### src/rtl/imem_loader.sv
// Byte-stream program loader: receives a framed little-endian image, writes 32-bit words
// into instruction memory and releases the CPU only after a load with a correct checksum.
module imem_loader #(
  parameter int DEPTH  = 64,
  parameter int ADDR_W = 32
) (
  input  logic              clk,
  input  logic              reset,
  input  logic              start,
  input  logic [7:0]        rx_data,
  input  logic              rx_valid,
  output logic              rx_ready,
  output logic              mem_we,
  output logic [ADDR_W-1:0] mem_addr,
  output logic [31:0]       mem_wdata,
  output logic              cpu_hold,
  output logic              load_done,
  output logic              load_error,
  output logic [15:0]       words_loaded
);

  typedef enum logic [2:0] {
    S_IDLE   = 3'd0,
    S_LEN_LO = 3'd1,
    S_LEN_HI = 3'd2,
    S_DATA   = 3'd3,
    S_CHECK  = 3'd4,
    S_DONE   = 3'd5,
    S_ERROR  = 3'd6
  } state_t;

  state_t              r_state;
  logic [15:0]         r_len;
  logic [7:0]          r_csum;
  logic [1:0]          r_byte_cnt;
  logic [23:0]         r_word;
  logic                r_rx_ready;
  logic                r_mem_we;
  logic [ADDR_W-1:0]   r_mem_addr;
  logic [31:0]         r_mem_wdata;
  logic                r_cpu_hold;
  logic                r_load_done;
  logic                r_load_error;
  logic [15:0]         r_words_loaded;

  logic                w_accept;
  logic [15:0]         w_len_full;
  logic [15:0]         w_depth;
  logic [15:0]         w_words_next;

  assign w_accept     = rx_valid && r_rx_ready;
  assign w_len_full   = {rx_data, r_len[7:0]};
  assign w_depth      = 16'(DEPTH);
  assign w_words_next = r_words_loaded + 16'd1;

  assign rx_ready     = r_rx_ready;
  assign mem_we       = r_mem_we;
  assign mem_addr     = r_mem_addr;
  assign mem_wdata    = r_mem_wdata;
  assign cpu_hold     = r_cpu_hold;
  assign load_done    = r_load_done;
  assign load_error   = r_load_error;
  assign words_loaded = r_words_loaded;

  // Loader FSM; all outputs are registered alongside the state.
  always_ff @(posedge clk) begin
    if (reset) begin
      r_state        <= S_IDLE;
      r_len          <= 16'd0;
      r_csum         <= 8'd0;
      r_byte_cnt     <= 2'd0;
      r_word         <= 24'd0;
      r_rx_ready     <= 1'b0;
      r_mem_we       <= 1'b0;
      r_mem_addr     <= {ADDR_W{1'b0}};
      r_mem_wdata    <= 32'd0;
      r_cpu_hold     <= 1'b1;
      r_load_done    <= 1'b0;
      r_load_error   <= 1'b0;
      r_words_loaded <= 16'd0;
    end else begin
      r_mem_we <= 1'b0;
      case (r_state)
        S_IDLE, S_DONE, S_ERROR: begin
          if (start) begin
            r_state        <= S_LEN_LO;
            r_rx_ready     <= 1'b1;
            r_load_done    <= 1'b0;
            r_load_error   <= 1'b0;
            r_cpu_hold     <= 1'b1;
            r_words_loaded <= 16'd0;
            r_csum         <= 8'd0;
            r_byte_cnt     <= 2'd0;
          end
        end
        S_LEN_LO: begin
          if (w_accept) begin
            r_len[7:0] <= rx_data;
            r_state    <= S_LEN_HI;
          end
        end
        S_LEN_HI: begin
          if (w_accept) begin
            r_len[15:8] <= rx_data;
            if (w_len_full > w_depth) begin
              r_state      <= S_ERROR;
              r_rx_ready   <= 1'b0;
              r_load_error <= 1'b1;
            end else if (w_len_full == 16'd0) begin
              r_state <= S_CHECK;
            end else begin
              r_state <= S_DATA;
            end
          end
        end
        S_DATA: begin
          if (w_accept) begin
            r_csum     <= r_csum + rx_data;
            r_byte_cnt <= r_byte_cnt + 2'd1;
            case (r_byte_cnt)
              2'd0: r_word[7:0]   <= rx_data;
              2'd1: r_word[15:8]  <= rx_data;
              2'd2: r_word[23:16] <= rx_data;
              default: begin
                // Fourth byte completes the word; the write lands next cycle.
                r_mem_we       <= 1'b1;
                r_mem_addr     <= ADDR_W'({r_words_loaded, 2'b00});
                r_mem_wdata    <= {rx_data, r_word};
                r_words_loaded <= w_words_next;
                if (w_words_next == r_len) begin
                  r_state <= S_CHECK;
                end
              end
            endcase
          end
        end
        S_CHECK: begin
          if (w_accept) begin
            r_rx_ready <= 1'b0;
            if (rx_data == r_csum) begin
              r_state     <= S_DONE;
              r_load_done <= 1'b1;
              r_cpu_hold  <= 1'b0;
            end else begin
              r_state      <= S_ERROR;
              r_load_error <= 1'b1;
            end
          end
        end
        default: begin
          r_state    <= S_IDLE;
          r_rx_ready <= 1'b0;
          r_cpu_hold <= 1'b1;
        end
      endcase
    end
  end

endmodule

### config.mk
export PLATFORM = ihp-sg13g2
export DESIGN_NAME = imem_loader
export DESIGN_NICKNAME = d
export VERILOG_FILES = /design/src/rtl/imem_loader.sv
export SDC_FILE = /design/constraint.sdc
export NUM_CORES = 1
export LEC_CHECK = 0
export BUFFER_PORTS_ARGS = -buffer_cell sg13g2_buf_2
export CORE_MARGIN = 20
export CORE_UTILIZATION = 50
export CTS_BUF_LIST = sg13g2_buf_8 sg13g2_buf_16
export CTS_CLUSTER_SIZE = 4
export DETAILED_ROUTE_END_ITERATION = 10
export PLACE_DENSITY = 0.69
export SKIP_LAST_GASP = 1
export SLEW_MARGIN = 20
export SYNTH_ARGS = -nofsm -noshare
export SYNTH_HDL_FRONTEND = slang
export SYNTH_SLANG_ARGS = --single-unit
### constraint.sdc
create_clock -name clk -period 4.9 [get_ports clk]
set_input_delay 0.98 -clock clk [delete_from_list [all_inputs] [get_ports clk]]
set_output_delay 0.98 -clock clk [all_outputs]
set_load 0.03 [all_outputs]
### ihp-sg13g2_excerpts/config.mk
# From ihp-sg13g2/config.mk (excerpt)
# A value set with ?= is a default, which the design's own settings replace.
export DONT_USE_CELLS += \
sg13g2_lgcp_1 \
sg13g2_sighold \
sg13g2_slgcp_1 \
sg13g2_dfrbp_2
export IO_PLACER_V ?= Metal2
export IO_PLACER_H ?= Metal3
export CORE_MARGIN ?= 17.5
export PLACE_DENSITY ?= 0.65
export MIN_ROUTING_LAYER    ?= Metal2
export MAX_ROUTING_LAYER    ?= Metal5
### ihp-sg13g2_excerpts/tech.lef
# From ihp-sg13g2/lef/sg13g2_tech.lef (excerpt)
LAYER Metal1
  TYPE ROUTING ;
  DIRECTION HORIZONTAL ;
  PITCH 0.42 ;
  WIDTH 0.16 ;
END Metal1
LAYER Metal2
  TYPE ROUTING ;
  DIRECTION VERTICAL ;
  PITCH 0.48 ;
  WIDTH 0.20 ;
END Metal2
LAYER Metal3
  TYPE ROUTING ;
  DIRECTION HORIZONTAL ;
  PITCH 0.42 ;
  WIDTH 0.20 ;
END Metal3
LAYER Metal4
  TYPE ROUTING ;
  DIRECTION VERTICAL ;
  PITCH 0.48 ;
  WIDTH 0.20 ;
END Metal4
LAYER Metal5
  TYPE ROUTING ;
  DIRECTION HORIZONTAL ;
  PITCH 0.42 ;
  WIDTH 0.20 ;
END Metal5
# From ihp-sg13g2/lef/sg13g2_stdcell.lef (excerpt)
SITE CoreSite
  CLASS CORE ;
  SIZE 0.48 BY 3.78 ;
END CoreSite
### ihp-sg13g2_excerpts/setRC.tcl
# From ihp-sg13g2/setRC.tcl (excerpt)
# Resistance in kohm and capacitance in pF, per um of wire. Final timing uses extracted values instead.
set_layer_rc -layer Metal2 -resistance 2.53519E-03 -capacitance 1.69121E-04
set_layer_rc -layer Metal3 -resistance 1.54329E-03 -capacitance 1.82832E-04
set_layer_rc -layer Metal4 -resistance 6.31424E-04 -capacitance 1.66454E-04
set_layer_rc -layer Metal5 -resistance 6.84051E-04 -capacitance 8.57431E-05
set_wire_rc -signal -resistance 2.07259E-03 -capacitance 1.73072E-04
set_wire_rc -clock -resistance 2.48603E-03 -capacitance 1.44812E-04
### ihp-sg13g2_excerpts/cells.lib
/* Excerpt of the cell library that the flow read, with its values unchanged. Cells: for some kinds
   of gate, the type with the most instances after synthesis (run 1). Some cells of the worst setup
   path after layout (run 1) are included. Delay tables are given for some arcs of that path, cut to
   the rows and columns near its slews and loads. Other cells, attributes and tables are omitted. */
/* ihp-sg13g2/lib/sg13g2_stdcell_typ_1p20V_25C.lib */
library (sg13g2_stdcell_typ_1p20V_25C) {
  delay_model : table_lookup;
  capacitive_load_unit (1,pf);
  leakage_power_unit : "1pW";
  time_unit : "1ns";
  voltage_unit : "1V";
  nom_temperature : 25;
  nom_voltage : 1.2;
  operating_conditions (sg13g2_stdcell_typ_1p20V_25C) {
    process : 1;
    temperature : 25;
    voltage : 1.2;
  }
  lu_table_template (TIMING_DELAY_7x7ds1) {
    variable_1 : input_net_transition;
    variable_2 : total_output_net_capacitance;
  }
  cell (sg13g2_a21oi_1) {
    area : 9.072;
    cell_leakage_power : 114.477;
    pin (Y) {
      direction : "output";
      function : "!((A1*A2)+B1)";
      max_capacitance : 0.3;
    }
    pin (A1) {
      direction : "input";
      capacitance : 0.00301392;
      rise_capacitance : 0.00298592;
      fall_capacitance : 0.00304192;
    }
    pin (A2) {
      direction : "input";
      capacitance : 0.00304949;
      rise_capacitance : 0.00309582;
      fall_capacitance : 0.00300316;
    }
    pin (B1) {
      direction : "input";
      capacitance : 0.00287829;
      rise_capacitance : 0.0029488;
      fall_capacitance : 0.00280779;
    }
  }
  cell (sg13g2_and3_1) {
    area : 12.7008;
    pin (X) {
      direction : "output";
      function : "(A*B*C)";
      max_capacitance : 0.3;
      timing () {
        related_pin : "C";
        timing_sense : positive_unate;
        timing_type : combinational;
        cell_rise (TIMING_DELAY_7x7ds1) {
          index_1 ("0.0966, 0.174");
          index_2 ("0.039, 0.0648");
          values ( \
            "0.252019, 0.323793", \
            "0.274508, 0.346346" \
          );
        }
      }
    }
    pin (A) {
      direction : "input";
      capacitance : 0.00253572;
      rise_capacitance : 0.0025286;
      fall_capacitance : 0.00254283;
    }
    pin (B) {
      direction : "input";
      capacitance : 0.00251441;
      rise_capacitance : 0.00255653;
      fall_capacitance : 0.00247229;
    }
    pin (C) {
      direction : "input";
      capacitance : 0.00252248;
      rise_capacitance : 0.00257661;
      fall_capacitance : 0.00246835;
    }
  }
  cell (sg13g2_buf_1) {
    area : 7.2576;
    cell_leakage_power : 110.317;
    pin (X) {
      direction : "output";
      function : "A";
      max_capacitance : 0.3;
    }
    pin (A) {
      direction : "input";
      capacitance : 0.00226339;
      rise_capacitance : 0.00229273;
      fall_capacitance : 0.00223405;
    }
  }
  cell (sg13g2_buf_2) {
    area : 9.072;
    pin (X) {
      direction : "output";
      function : "A";
      max_capacitance : 0.6;
      timing () {
        related_pin : "A";
        timing_sense : positive_unate;
        timing_type : combinational;
        cell_rise (TIMING_DELAY_7x7ds1) {
          index_1 ("0.0186, 0.0966");
          index_2 ("0.001, 0.0468, 0.078");
          values ( \
            "0.0560683, 0.126202, 0.169967", \
            "0.0935084, 0.164723, 0.20844" \
          );
        }
      }
    }
    pin (A) {
      direction : "input";
      capacitance : 0.00261926;
      rise_capacitance : 0.002663;
      fall_capacitance : 0.00257552;
    }
  }
  cell (sg13g2_dfrbpq_1) {
    area : 48.9888;
    cell_leakage_power : 510.516;
    pin (Q) {
      direction : "output";
      function : "IQ";
      max_capacitance : 0.3;
    }
    pin (CLK) {
      direction : "input";
      capacitance : 0.00276968;
      rise_capacitance : 0.00296935;
      fall_capacitance : 0.00253673;
    }
    pin (D) {
      direction : "input";
      capacitance : 0.00141962;
      rise_capacitance : 0.00140953;
      fall_capacitance : 0.00142972;
    }
    pin (RESET_B) {
      direction : "input";
      capacitance : 0.00508666;
      rise_capacitance : 0.00509659;
      fall_capacitance : 0.00507838;
    }
    ff (IQ,IQN) {
      clear : "RESET_B'";
      clocked_on : "CLK";
      next_state : "D";
    }
  }
  cell (sg13g2_inv_2) {
    area : 7.2576;
    pin (Y) {
      direction : "output";
      function : "!(A)";
      max_capacitance : 0.6;
      timing () {
        related_pin : "A";
        timing_sense : negative_unate;
        timing_type : combinational;
        cell_rise (TIMING_DELAY_7x7ds1) {
          index_1 ("0.0186, 0.0966, 0.174");
          index_2 ("0.001, 0.0468");
          values ( \
            "0.0178818, 0.0843021", \
            "0.0336635, 0.126716", \
            "0.0413265, 0.160105" \
          );
        }
      }
    }
    pin (A) {
      direction : "input";
      capacitance : 0.00567488;
      rise_capacitance : 0.0057764;
      fall_capacitance : 0.00557335;
    }
  }
  cell (sg13g2_nand2_1) {
    area : 7.2576;
    cell_leakage_power : 81.2456;
    pin (Y) {
      direction : "output";
      function : "!(A*B)";
      max_capacitance : 0.3;
    }
    pin (A) {
      direction : "input";
      capacitance : 0.00288593;
      rise_capacitance : 0.00292764;
      fall_capacitance : 0.00284422;
    }
    pin (B) {
      direction : "input";
      capacitance : 0.00297812;
      rise_capacitance : 0.00309603;
      fall_capacitance : 0.0028602;
    }
  }
  cell (sg13g2_nand2_2) {
    area : 10.8864;
    pin (Y) {
      direction : "output";
      function : "!(A*B)";
      max_capacitance : 0.6;
      timing () {
        related_pin : "B";
        timing_sense : negative_unate;
        timing_type : combinational;
        cell_fall (TIMING_DELAY_7x7ds1) {
          index_1 ("0.174, 0.3294, 0.6408");
          index_2 ("0.001, 0.0468, 0.078");
          values ( \
            "0.0707263, 0.201703, 0.271956", \
            "0.0874377, 0.253501, 0.332187", \
            "0.109149, 0.33448, 0.431088" \
          );
        }
      }
    }
    pin (A) {
      direction : "input";
      capacitance : 0.00559162;
      rise_capacitance : 0.00568422;
      fall_capacitance : 0.00549903;
    }
    pin (B) {
      direction : "input";
      capacitance : 0.00571313;
      rise_capacitance : 0.00595231;
      fall_capacitance : 0.00547395;
    }
  }
  cell (sg13g2_nand3_1) {
    area : 9.072;
    pin (Y) {
      direction : "output";
      function : "!(A*B*C)";
      max_capacitance : 0.3;
      timing () {
        related_pin : "B";
        timing_sense : negative_unate;
        timing_type : combinational;
        cell_fall (TIMING_DELAY_7x7ds1) {
          index_1 ("0.0966, 0.174");
          index_2 ("0.001, 0.0234");
          values ( \
            "0.0793009, 0.223065", \
            "0.0964369, 0.254611" \
          );
        }
      }
    }
    pin (A) {
      direction : "input";
      capacitance : 0.00287977;
      rise_capacitance : 0.00291574;
      fall_capacitance : 0.0028438;
    }
    pin (B) {
      direction : "input";
      capacitance : 0.00300949;
      rise_capacitance : 0.00311491;
      fall_capacitance : 0.00290407;
    }
    pin (C) {
      direction : "input";
      capacitance : 0.00297917;
      rise_capacitance : 0.00310025;
      fall_capacitance : 0.00285809;
    }
  }
  cell (sg13g2_nor2_2) {
    area : 10.8864;
    pin (Y) {
      direction : "output";
      function : "!(A+B)";
      max_capacitance : 0.3;
      timing () {
        related_pin : "A";
        timing_sense : negative_unate;
        timing_type : combinational;
        cell_rise (TIMING_DELAY_7x7ds1) {
          index_1 ("0.0966, 0.174");
          index_2 ("0.001, 0.0234, 0.039, 0.0648");
          values ( \
            "0.0627281, 0.136898, 0.183051, 0.258155", \
            "0.0745904, 0.16073, 0.209575, 0.286174" \
          );
        }
      }
    }
    pin (A) {
      direction : "input";
      capacitance : 0.00580332;
      rise_capacitance : 0.0057576;
      fall_capacitance : 0.00584904;
    }
    pin (B) {
      direction : "input";
      capacitance : 0.00560432;
      rise_capacitance : 0.00575112;
      fall_capacitance : 0.00545751;
    }
  }
  cell (sg13g2_o21ai_1) {
    area : 9.072;
    cell_leakage_power : 126.64;
    pin (Y) {
      direction : "output";
      function : "!((A1+A2)*B1)";
      max_capacitance : 0.3;
      timing () {
        related_pin : "A2";
        timing_sense : negative_unate;
        timing_type : combinational;
        cell_rise (TIMING_DELAY_7x7ds1) {
          index_1 ("0.0186, 0.0966, 0.174");
          index_2 ("0.001, 0.0234");
          values ( \
            "0.0584838, 0.216364", \
            "0.0878974, 0.251992", \
            "0.108542, 0.286795" \
          );
        }
      }
    }
    pin (A1) {
      direction : "input";
      capacitance : 0.00337155;
      rise_capacitance : 0.00346418;
      fall_capacitance : 0.00327892;
    }
    pin (A2) {
      direction : "input";
      capacitance : 0.0033406;
      rise_capacitance : 0.00352754;
      fall_capacitance : 0.00315366;
    }
    pin (B1) {
      direction : "input";
      capacitance : 0.00320963;
      rise_capacitance : 0.00329962;
      fall_capacitance : 0.00311964;
    }
  }
}
**The excerpt's cells in the synthesized netlist (run 1)**

Instances and area:

| cell | number | area (um^2) |
|---|---|---|
| nand2_1 | 187 | 1,357.2 |
| dfrbpq_1 | 122 | 5,976.6 |
| a21oi_1 | 118 | 1,070.5 |
| buf_1 | 65 | 471.7 |
| o21ai_1 | 56 | 508.0 |
| nand3_1 | 21 | 190.5 |
| buf_2 | 10 | 90.7 |
| and3_1 | 4 | 50.8 |
| nand2_2 | 2 | 21.8 |
| nor2_2 | 2 | 21.8 |
| inv_2 | 1 | 7.3 |
| types not in the excerpt (28) | 236 | 2,625.3 |
| total | 824 | 12,392.2 |

**Slew, load and delay along the final worst setup path (run 1)**

Extracted parasitics: loads include the wires, and delays are computed at the effective capacitance, not at the whole load.

- Kind: input to register
- Arrival at the input port: 0.9800 ns

Arcs:

| cell | arc | edges | input wire delay (ns) | input transition (ns) | fanout | load capacitance (pF) | arc delay (ns) | output arrival (ns) |
|---|---|---|---|---|---|---|---|---|
| buf_2 | A->X | rise->rise | 0.0000 | 0.0001 | 3 | 0.0105 | 0.0617 | 1.0417 |
| nand2_1 | B->Y | rise->fall | 0.0001 | 0.0316 | 5 | 0.0278 | 0.1521 | 1.1939 |
| nor2_2 | A->Y | fall->rise | 0.0006 | 0.1671 | 8 | 0.0360 | 0.1976 | 1.3921 |
| and3_1 | C->X | rise->rise | 0.0006 | 0.1706 | 8 | 0.0460 | 0.2926 | 1.6854 |
| nand2_2 | B->Y | rise->fall | 0.0006 | 0.1950 | 8 | 0.0381 | 0.1823 | 1.8683 |
| inv_2 | A->Y | fall->rise | 0.0006 | 0.1597 | 6 | 0.0255 | 0.1008 | 1.9696 |
| buf_1 | A->X | rise->rise | 0.0003 | 0.0841 | 8 | 0.0341 | 0.1733 | 2.1432 |
| nand3_1 | B->Y | rise->fall | 0.0006 | 0.1446 | 1 | 0.0036 | 0.1080 | 2.2518 |
| o21ai_1 | A2->Y | fall->rise | 0.0000 | 0.0843 | 1 | 0.0021 | 0.0912 | 2.3430 |

- Arrival: 2.3430 ns
- Data required time: 5.1353 ns
- Slack: 2.7922 ns

==> impl_metrics.json, run 1 <==
{
  "grt_setup_unrepaired": "no",
  "postSynthAreaPerCell_um2": 15.0,
  "wl_per_cell_um": 22.7,
  "routedLengthmetal2_mm": 12.3,
  "min_path_cells": 2,
  "worst_skew_pair.late_latency_ns": 0.37,
  "detailedRoute.firstPassIterationCount": 4,
  "die_area_um2": 39000,
  "slew_headroom_pct": 77.7,
  "crit_path_start_kind": "input pin",
  "max_cap_viol_count": 0,
  "floorplan.initialDensity_pct": 52.2,
  "groute.usage.overall_pct": 8.35,
  "fmax_ghz": 0.474,
  "fp_rows": 40,
  "critPathArrivalTime_ns": 2.34,
  "ys.flop_type": "sg13g2_dfrbpq_1",
  "utilization_pct": 63.9,
  "detail_route.iter0.violations": 307,
  "cts_hold_buffers": 0,
  "comb_power_share_pct": 7.8,
  "crit_required_ns": 5.14,
  "dr_wl_metal4_um": 641,
  "routed-wl-metal3_mm": 11.2,
  "die_w_um": 197,
  "dieHeight_um": 197,
  "fill_cells": 1245,
  "netlist-cell-type-count": 39,
  "post-cts-setup-buffer-count": 0,
  "power_frac_seq_pct": 46.9,
  "ys_seq_area_share_pct": 48.2,
  "nNetsFinal": 1074,
  "report.final.setup_viol": 0,
  "hold_class": "reg2reg",
  "seq_area_um2": 5980,
  "num_antenna_cells": 0,
  "number_of_max_fanout_violations_in_the_final_report": 1,
  "place.gp.congestion": 0.510,
  "failed_checks": "fanout limit",
  "num_tap_cells": 0,
  "syn-instance-count": 824,
  "core_area_um2": 23700,
  "route.detailed.drc": 0,
  "synth_area_um2": 12400,
  "grt_pass1_vias": 5844,
  "setup_tns_ns": 0,
  "synthTopCellsByArea": "sg13g2_dfrbpq_1 (48%), sg13g2_nand2_1 (11%), sg13g2_a21oi_1 (8.6%), sg13g2_o21ai_1 (4.1%), sg13g2_buf_1 (3.8%)",
  "top_level_ports": 97,
  "synth_largest_area_cell": "sg13g2_dfrbpq_1",
  "postSynthRegisterBits": 122,
  "layout_min_cycle_time_ns": 2.11,
  "detailedPlacementHpwl_mm": 18.6,
  "power_switching_w": 0.000542,
  "maximum_level_of_the_cts_h_tree": 5,
  "yosys_warns": 1,
  "power.leakage_nw": 611,
  "power.density_cell_area_nw_per_um2": 196,
  "area_of_combinational_cells_with_multiple_inputs_um2": 5350,
  "cts-buffers-inserted": 49,
  "resize_count_post_cts": 0,
  "crit_path_max_fanout": 8,
  "fin_crit_sh_pct": 43.0,
  "clock_tree_from_tritoncts": "done",
  "r2r.worst_path.cells": 7,
  "share_of_layout_cells_above_drive_strength_1_pct": 13.3,
  "crit-reg2reg-launch": "words_loaded[2]$_SDFFE_PP0P_",
  "clock-sinks": 122,
  "syn_to_layout_area_delta_pct": 22.4,
  "detailroute.via_count": 5941,
  "irDropWorstVdd_uv": 4560,
  "ctsLongestPathBuffers": 3,
  "port_buffers": 80,
  "tightestPinTransition_ns": 0.560,
  "hold_viol_final": 0,
  "drt-total-wl_mm": 24.2,
  "layout.cell_area.non_filler_um2": 15200,
  "fin_skew_ns": 0.00461,
  "netSwitchingFraction_pct": 18.3,
  "global_route_wire_length_before_repair_mm": 38.0,
  "finalMaxSlewViolations": 0,
  "run_status": "finished with violations",
  "power_frac_clock_pct": 45.3,
  "worst_setup_path_end_kind": "flop",
  "place_area_um2": 13600,
  "globalRoute.totalOverflow": 0,
  "worst_r2r_endpoint": "r_state[0]$_SDFFE_PP0P_",
  "hold-path-endpoint": "mem_wdata[1]$_SDFFE_PP0P_",
  "clock_tree.root_cell": "sg13g2_buf_8",
  "rrSetupSlack_ns": 2.83,
  "internal_power_w": 0.00243,
  "cts.clk_slew.worst_paths_ns": 0.02,
  "route.top_layer_used": "Metal5",
  "vias_per_cell": 5.57,
  "grt_max_degree": 17,
  "hold_path_startpoint": "r_word[1]$_SDFFE_PP0P_",
  "post-synth-top-area-fraction_pct": 48.2,
  "crit_type": "in2reg",
  "route.antenna.remaining_nets": 0,
  "grt_antenna_before_repair": 0
}
[cell type report]
cell class	instances	area share, %
flip-flops and latches	122	39.4
multi-input cells	586	35.2
clock buffers	49	9.92
repair buffers	143	7.80
tie cells	138	6.60
inverters	22	0.802
clock inverters	6	0.215
[how the worst max path moves through the flow]
stage	from	end	slack (ns)	depth (start not counted)
after floorplan	start	r_state[0]$_SDFFE_PP0P_	2.70	9
after CTS	rx_valid	words_loaded[14]$_SDFFE_PP0P_	2.81	9
after global routing	rx_valid	words_loaded[9]$_SDFFE_PP0P_	2.67	9
after global placement	rx_valid	words_loaded[3]$_SDFFE_PP0P_	2.47	9
after detailed placement	rx_valid	words_loaded[3]$_SDFFE_PP0P_	2.41	9
final	rx_valid	words_loaded[14]$_SDFFE_PP0P_	2.79	9
[critical path, cell delays in order]
cell	delay, ns
sg13g2_buf_2	0.06
sg13g2_nand2_1	0.15
sg13g2_nor2_2	0.20
sg13g2_and3_1	0.29
sg13g2_nand2_2	0.18
sg13g2_inv_2	0.10
sg13g2_buf_1	0.17
sg13g2_nand3_1	0.11
sg13g2_o21ai_1	0.09
[cells by family after synthesis]
group	Yosys count	share of synthesized area, %
compound gates	186	14.0
xor+xnor	21	2.46
buf+inv	114	8.52
flops	122	48.2
mux	6	0.893
other cells	2	0.117
simple gates	373	25.8
[registers in the layout (all words and copies together), names as in the netlist]
register,cells
words_loaded,16
load_done,1
r_len,16
r_word,24
rx_ready,1
cpu_hold,1
r_state,3
r_csum,8
load_error,1
mem_we,1
r_byte_cnt,2
mem_wdata,32
mem_addr,16
[layout by cell type (no fill, tap or decap), drive strengths merged, types with 6 or more instances in the layout]
| cell | n |
|---|---|
| or2 | 7 |
| nand2b | 24 |
| nand2 | 189 |
| nand3 | 21 |
| nor2b | 10 |
| or4 | 6 |
| and4 | 6 |
| nor2 | 39 |
| nand4 | 15 |
| xor2 | 8 |
| buf | 192 |
| dfrbpq | 122 |
| tielo | 16 |
| nand3b | 6 |
| mux2 | 6 |
| and2 | 15 |
| nor3 | 15 |
| xnor2 | 13 |
| o21ai | 56 |
| nor4 | 15 |
| a21oi | 118 |
| inv | 28 |
| tiehi | 122 |
[power by group through the flow]
stage / sequential, W / combinational [W] / clock, W
after floorplan: 0.00140 / 0.000173 / 0
after global placement: 0.00140 / 0.000227 / 0
after detailed placement: 0.00140 / 0.000227 / 0
after CTS: 0.00139 / 0.000228 / 0.00136
after global routing: 0.00139 / 0.000256 / 0.00141
final: 0.00139 / 0.000232 / 0.00135
[per-stage QoR]
step,total power [W],hold WS [ns],worst slack [ns],std cells
after floorplan,0.00158,0.273,2.70,960
after global placement,0.00163,0.284,2.47,1011
after detailed placement,0.00163,0.289,2.41,1011
after CTS,0.00298,0.295,2.81,1066
after global routing,0.00306,0.303,2.67,1066
final,0.00297,0.292,2.79,1066
[cell usage after synthesis, drive strengths merged (6+ instances only)]
| cell type | number |
|---|---|
| nand2 | 189 |
| dfrbpq | 122 |
| a21oi | 118 |
| buf | 92 |
| o21ai | 56 |
| nor2 | 39 |
| nand2b | 24 |
| inv | 22 |
| nand3 | 21 |
| and2 | 15 |
| nand4 | 15 |
| nor3 | 15 |
| nor4 | 15 |
| xnor2 | 13 |
| nor2b | 10 |
| xor2 | 8 |
| or2 | 7 |
| and4 | 6 |
| mux2 | 6 |
| nand3b | 6 |
| or4 | 6 |
[routing by layer]
metal   track usage, %  vias to the layer above
Metal5               0                        -
Metal4          0.0341                        2
Metal3            14.0                      116
Metal2            20.0                     2625
Metal1               -                     3198
No activity file was read; power rests on OpenSTA's default activity.
==> inputs of run 2 (changes only) <==
- ABC_AREA: default -> 1
- PLACE_DENSITY: 0.69 -> 0.73
- clock period: 4.9 -> 1.9 ns (I/O delays scaled with it)
==> run 2 against run 1 <==
  * The flow finishes with violations (fanout limit, setup timing)
  * Combinational power rose to 2.9 times the previous value
  * Sequential share of layout area up 1.7 points
  * Sequential cell count unchanged
  * Cell count down 3.7%
  * Worst hold slack worse by 0.0013 ns
  * Synthesized area down 13%
  * Power rose to 2.6 times the previous value
  * Synthesized cell count down 15%
  * Routed wire length down 5.0%
==> impl_metrics.json, run 2 <==
{
  "run_status": "finished with violations",
  "failed_checks": "fanout limit, setup timing",
  "drt-total-wl_mm": 22.9,
  "globalRoute.totalOverflow": 0,
  "slew_headroom_pct": 87.3,
  "ctsLongestPathBuffers": 3,
  "clock_tree.root_cell": "sg13g2_buf_8",
  "dieHeight_um": 187,
  "nNetsFinal": 1034,
  "fin_crit_sh_pct": 107,
  "num_antenna_cells": 0,
  "detailedPlacementHpwl_mm": 17.1,
  "grt_pass1_vias": 5561,
  "hold_ws_ns": 0.290,
  "groute.usage.overall_pct": 8.82,
  "fp_rows": 38,
  "global_route_wire_length_before_repair_mm": 36.0,
  "area_of_combinational_cells_with_multiple_inputs_um2": 3890,
  "crit_type": "reg2reg",
  "irDropWorstVdd_uv": 6570,
  "wl_per_cell_um": 22.3,
  "critPathArrivalTime_ns": 2.28,
  "worst_setup_path_end_kind": "flop",
  "yosys-top-cells-count": "sg13g2_dfrbpq_1 (122), sg13g2_o21ai_1 (121), sg13g2_a21oi_1 (109), sg13g2_inv_1 (89), sg13g2_nand2_1 (87)",
  "tightestPinTransition_ns": 0.319,
  "crit_path_max_fanout": 5,
  "ys.flop_type": "sg13g2_dfrbpq_1",
  "hold_class": "reg2reg",
  "netlist-cell-type-count": 27,
  "floorplan.initialDensity_pct": 51.4,
  "yosys_warns": 1,
  "gr-usage-metal2_pct": 23.5,
  "cts-buffers-inserted": 49,
  "ys_seq_area_share_pct": 55.1,
  "grt.metal3_usage_pct": 12.8,
  "syn-instance-count": 702,
  "placed_cells": 952,
  "stdcell_count": 1027,
  "synth_area_um2": 10800,
  "min_path_cells": 2,
  "core_area_um2": 21100,
  "max_reg_flops": 32,
  "total_power_w": 0.00777,
  "vias_per_cell": 5.39,
  "place.gp.congestion": 0.519,
  "die_w_um": 187,
  "route.detailed.drc": 0,
  "grt_antenna_before_repair": 0,
  "power.density_cell_area_nw_per_um2": 535,
  "crit_required_ns": 2.15,
  "grt_most_used_layer": "Metal2",
  "hold_viol_final": 0,
  "layout_min_cycle_time_ns": 2.03,
  "top_level_ports": 97,
  "power.leakage_nw": 498,
  "report.final.setup_viol": 3,
  "maximum_level_of_the_cts_h_tree": 5,
  "finalMaxSlewViolations": 0,
  "final_common_cell": "sg13g2_tiehi",
  "postSynthRegisterBits": 122,
  "grt_max_degree": 17,
  "detailroute.via_count": 5535,
  "postSynthAreaPerCell_um2": 15.4,
  "final_cell_mix": "sg13g2_tiehi (122), sg13g2_o21ai_1 (121), sg13g2_dfrbpq_1 (119)",
  "port_buffers": 80,
  "r2r.worst_path.cells": 16,
  "synth_largest_area_cell": "sg13g2_dfrbpq_1",
  "clock_tree_from_tritoncts": "done",
  "die_area_um2": 35100,
  "detail_route.iter0.violations": 345,
  "fin_skew_ns": 0.00513,
  "synthTopCellsByArea": "sg13g2_dfrbpq_1 (55%), sg13g2_o21ai_1 (10%), sg13g2_a21oi_1 (9.1%), sg13g2_nand2_1 (5.8%), sg13g2_inv_1 (4.5%)",
  "synth_most_common_cell": "sg13g2_dfrbpq_1",
  "fmax_ghz": 0.492,
  "crit_path_start_kind": "flop",
  "syn_to_layout_area_delta_pct": 34.2,
  "post-synth-top-area-fraction_pct": 55.1,
  "worst_skew_pair.late_latency_ns": 0.37,
  "fill_cells": 1049,
  "cts.clk_slew.worst_paths_ns": 0.02,
  "route.antenna.remaining_nets": 0,
  "detailedRoute.firstPassIterationCount": 5,
  "final_critical_path_setup_slack_ns": -0.132,
  "seq_area_um2": 5980,
  "number_of_max_fanout_violations_in_the_final_report": 1,
  "num_tap_cells": 0,
  "grt_setup_unrepaired": "yes",
  "share_of_layout_cells_above_drive_strength_1_pct": 16.8,
  "clock-sinks": 122,
  "max_cap_viol_count": 0,
  "groute.layer.metal4.usage_pct": 0.354
}
==> run 2: path summary, 6_finish.rpt <==
kind,startpoint,to,slack [ns]
setup / recovery,words_loaded[0]$_SDFFE_PP0P_,r_state[0]$_SDFFE_PP0P_,-0.13
hold / removal,r_word[13]$_SDFFE_PP0P_,mem_wdata[13]$_SDFFE_PP0P_,0.29
setup reg to reg,words_loaded[0]$_SDFFE_PP0P_,r_state[0]$_SDFFE_PP0P_,-0.13
hold reg to reg,r_word[13]$_SDFFE_PP0P_,mem_wdata[13]$_SDFFE_PP0P_,0.29
==> run 2: worst max-delay path, stage by stage, from the launching register on <==
cell and delay [ns]:
sg13g2_dfrbpq_2 0.18, sg13g2_nand3_1 0.12, sg13g2_nor3_2 0.14, sg13g2_nand4_1 0.18, sg13g2_nor3_2 0.15, sg13g2_buf_2 0.13
sg13g2_nand4_1 0.16, sg13g2_nand2_1 0.10, sg13g2_nand2_1 0.06, sg13g2_nand2_1 0.04, sg13g2_nand3_1 0.10, sg13g2_nor2b_2 0.05
sg13g2_nand3_1 0.16, sg13g2_nand2_2 0.11, sg13g2_buf_1 0.09, sg13g2_a21oi_1 0.07, sg13g2_nor2_1 0.06
==> run 2: area by class of cell <==
cell class	instances	area share (%)
Sequential cell	122	41.1
Multi-Input combinational cell	427	26.8
Timing Repair Buffer	195	11.3
Clock buffer	49	10.3
Tie cell	138	6.89
Inverter	89	3.34
Clock inverter	7	0.262
==> run 2: what timing repair did <==
| item | 4_1_cts | 5_1_grt |
|---|---|---|
| pin swaps | 7 | 7 |
| setup buffers | 12 | 8 |
| resized for setup | 5 | 6 |
| setup endpoints to repair | 3 | 6 |
| hold buffers | 0 | 0 |
| hold endpoints to repair | 0 | 0 |
==> run 2: cells by family (layout without fill, tap and decap cells) <==
logic type	after synthesis	after routing	share of synthesized area (%)
buffers and inverters	151	340	9.01
DFF	122	122	55.1
other	2	138	0.134
AOI/OAI and AO/OA	232	232	19.5
and+or+nand+nor	174	174	13.4
xor gates and xnor gates	21	21	2.81
==> run 2: metal layers <==
metal | wire [µm] | up-vias
Metal1 | - | 2902
Metal2 | 12800 | 2483
Metal3 | 9210 | 150
Metal4 | 946 | 0
Metal5 | 0 | -
==> run 2: per-stage QoR <==
step                cell area [µm²]  setup WS (ns)  util [%]  TNS (ns)
floorplan                     11800        -0.0811         -    -0.205
global placement              12800        -0.0161      60.7   -0.0283
detailed placement            12800         -0.110      60.7    -0.378
CTS                           14500        -0.0537      68.5    -0.112
global route                  14500         -0.305      68.9    -0.890
finish                        14500         -0.132      68.9    -0.359
==> run 2: power by group <==
group / internal, W / total [W] / switching [W]
Combinational: 0.000230 / 0.000677 / 0.000446
Sequential: 0.00358 / 0.00361 / 0.0000305
Clock: 0.00250 / 0.00349 / 0.000987
Total: 0.00631 / 0.00777 / 0.00146
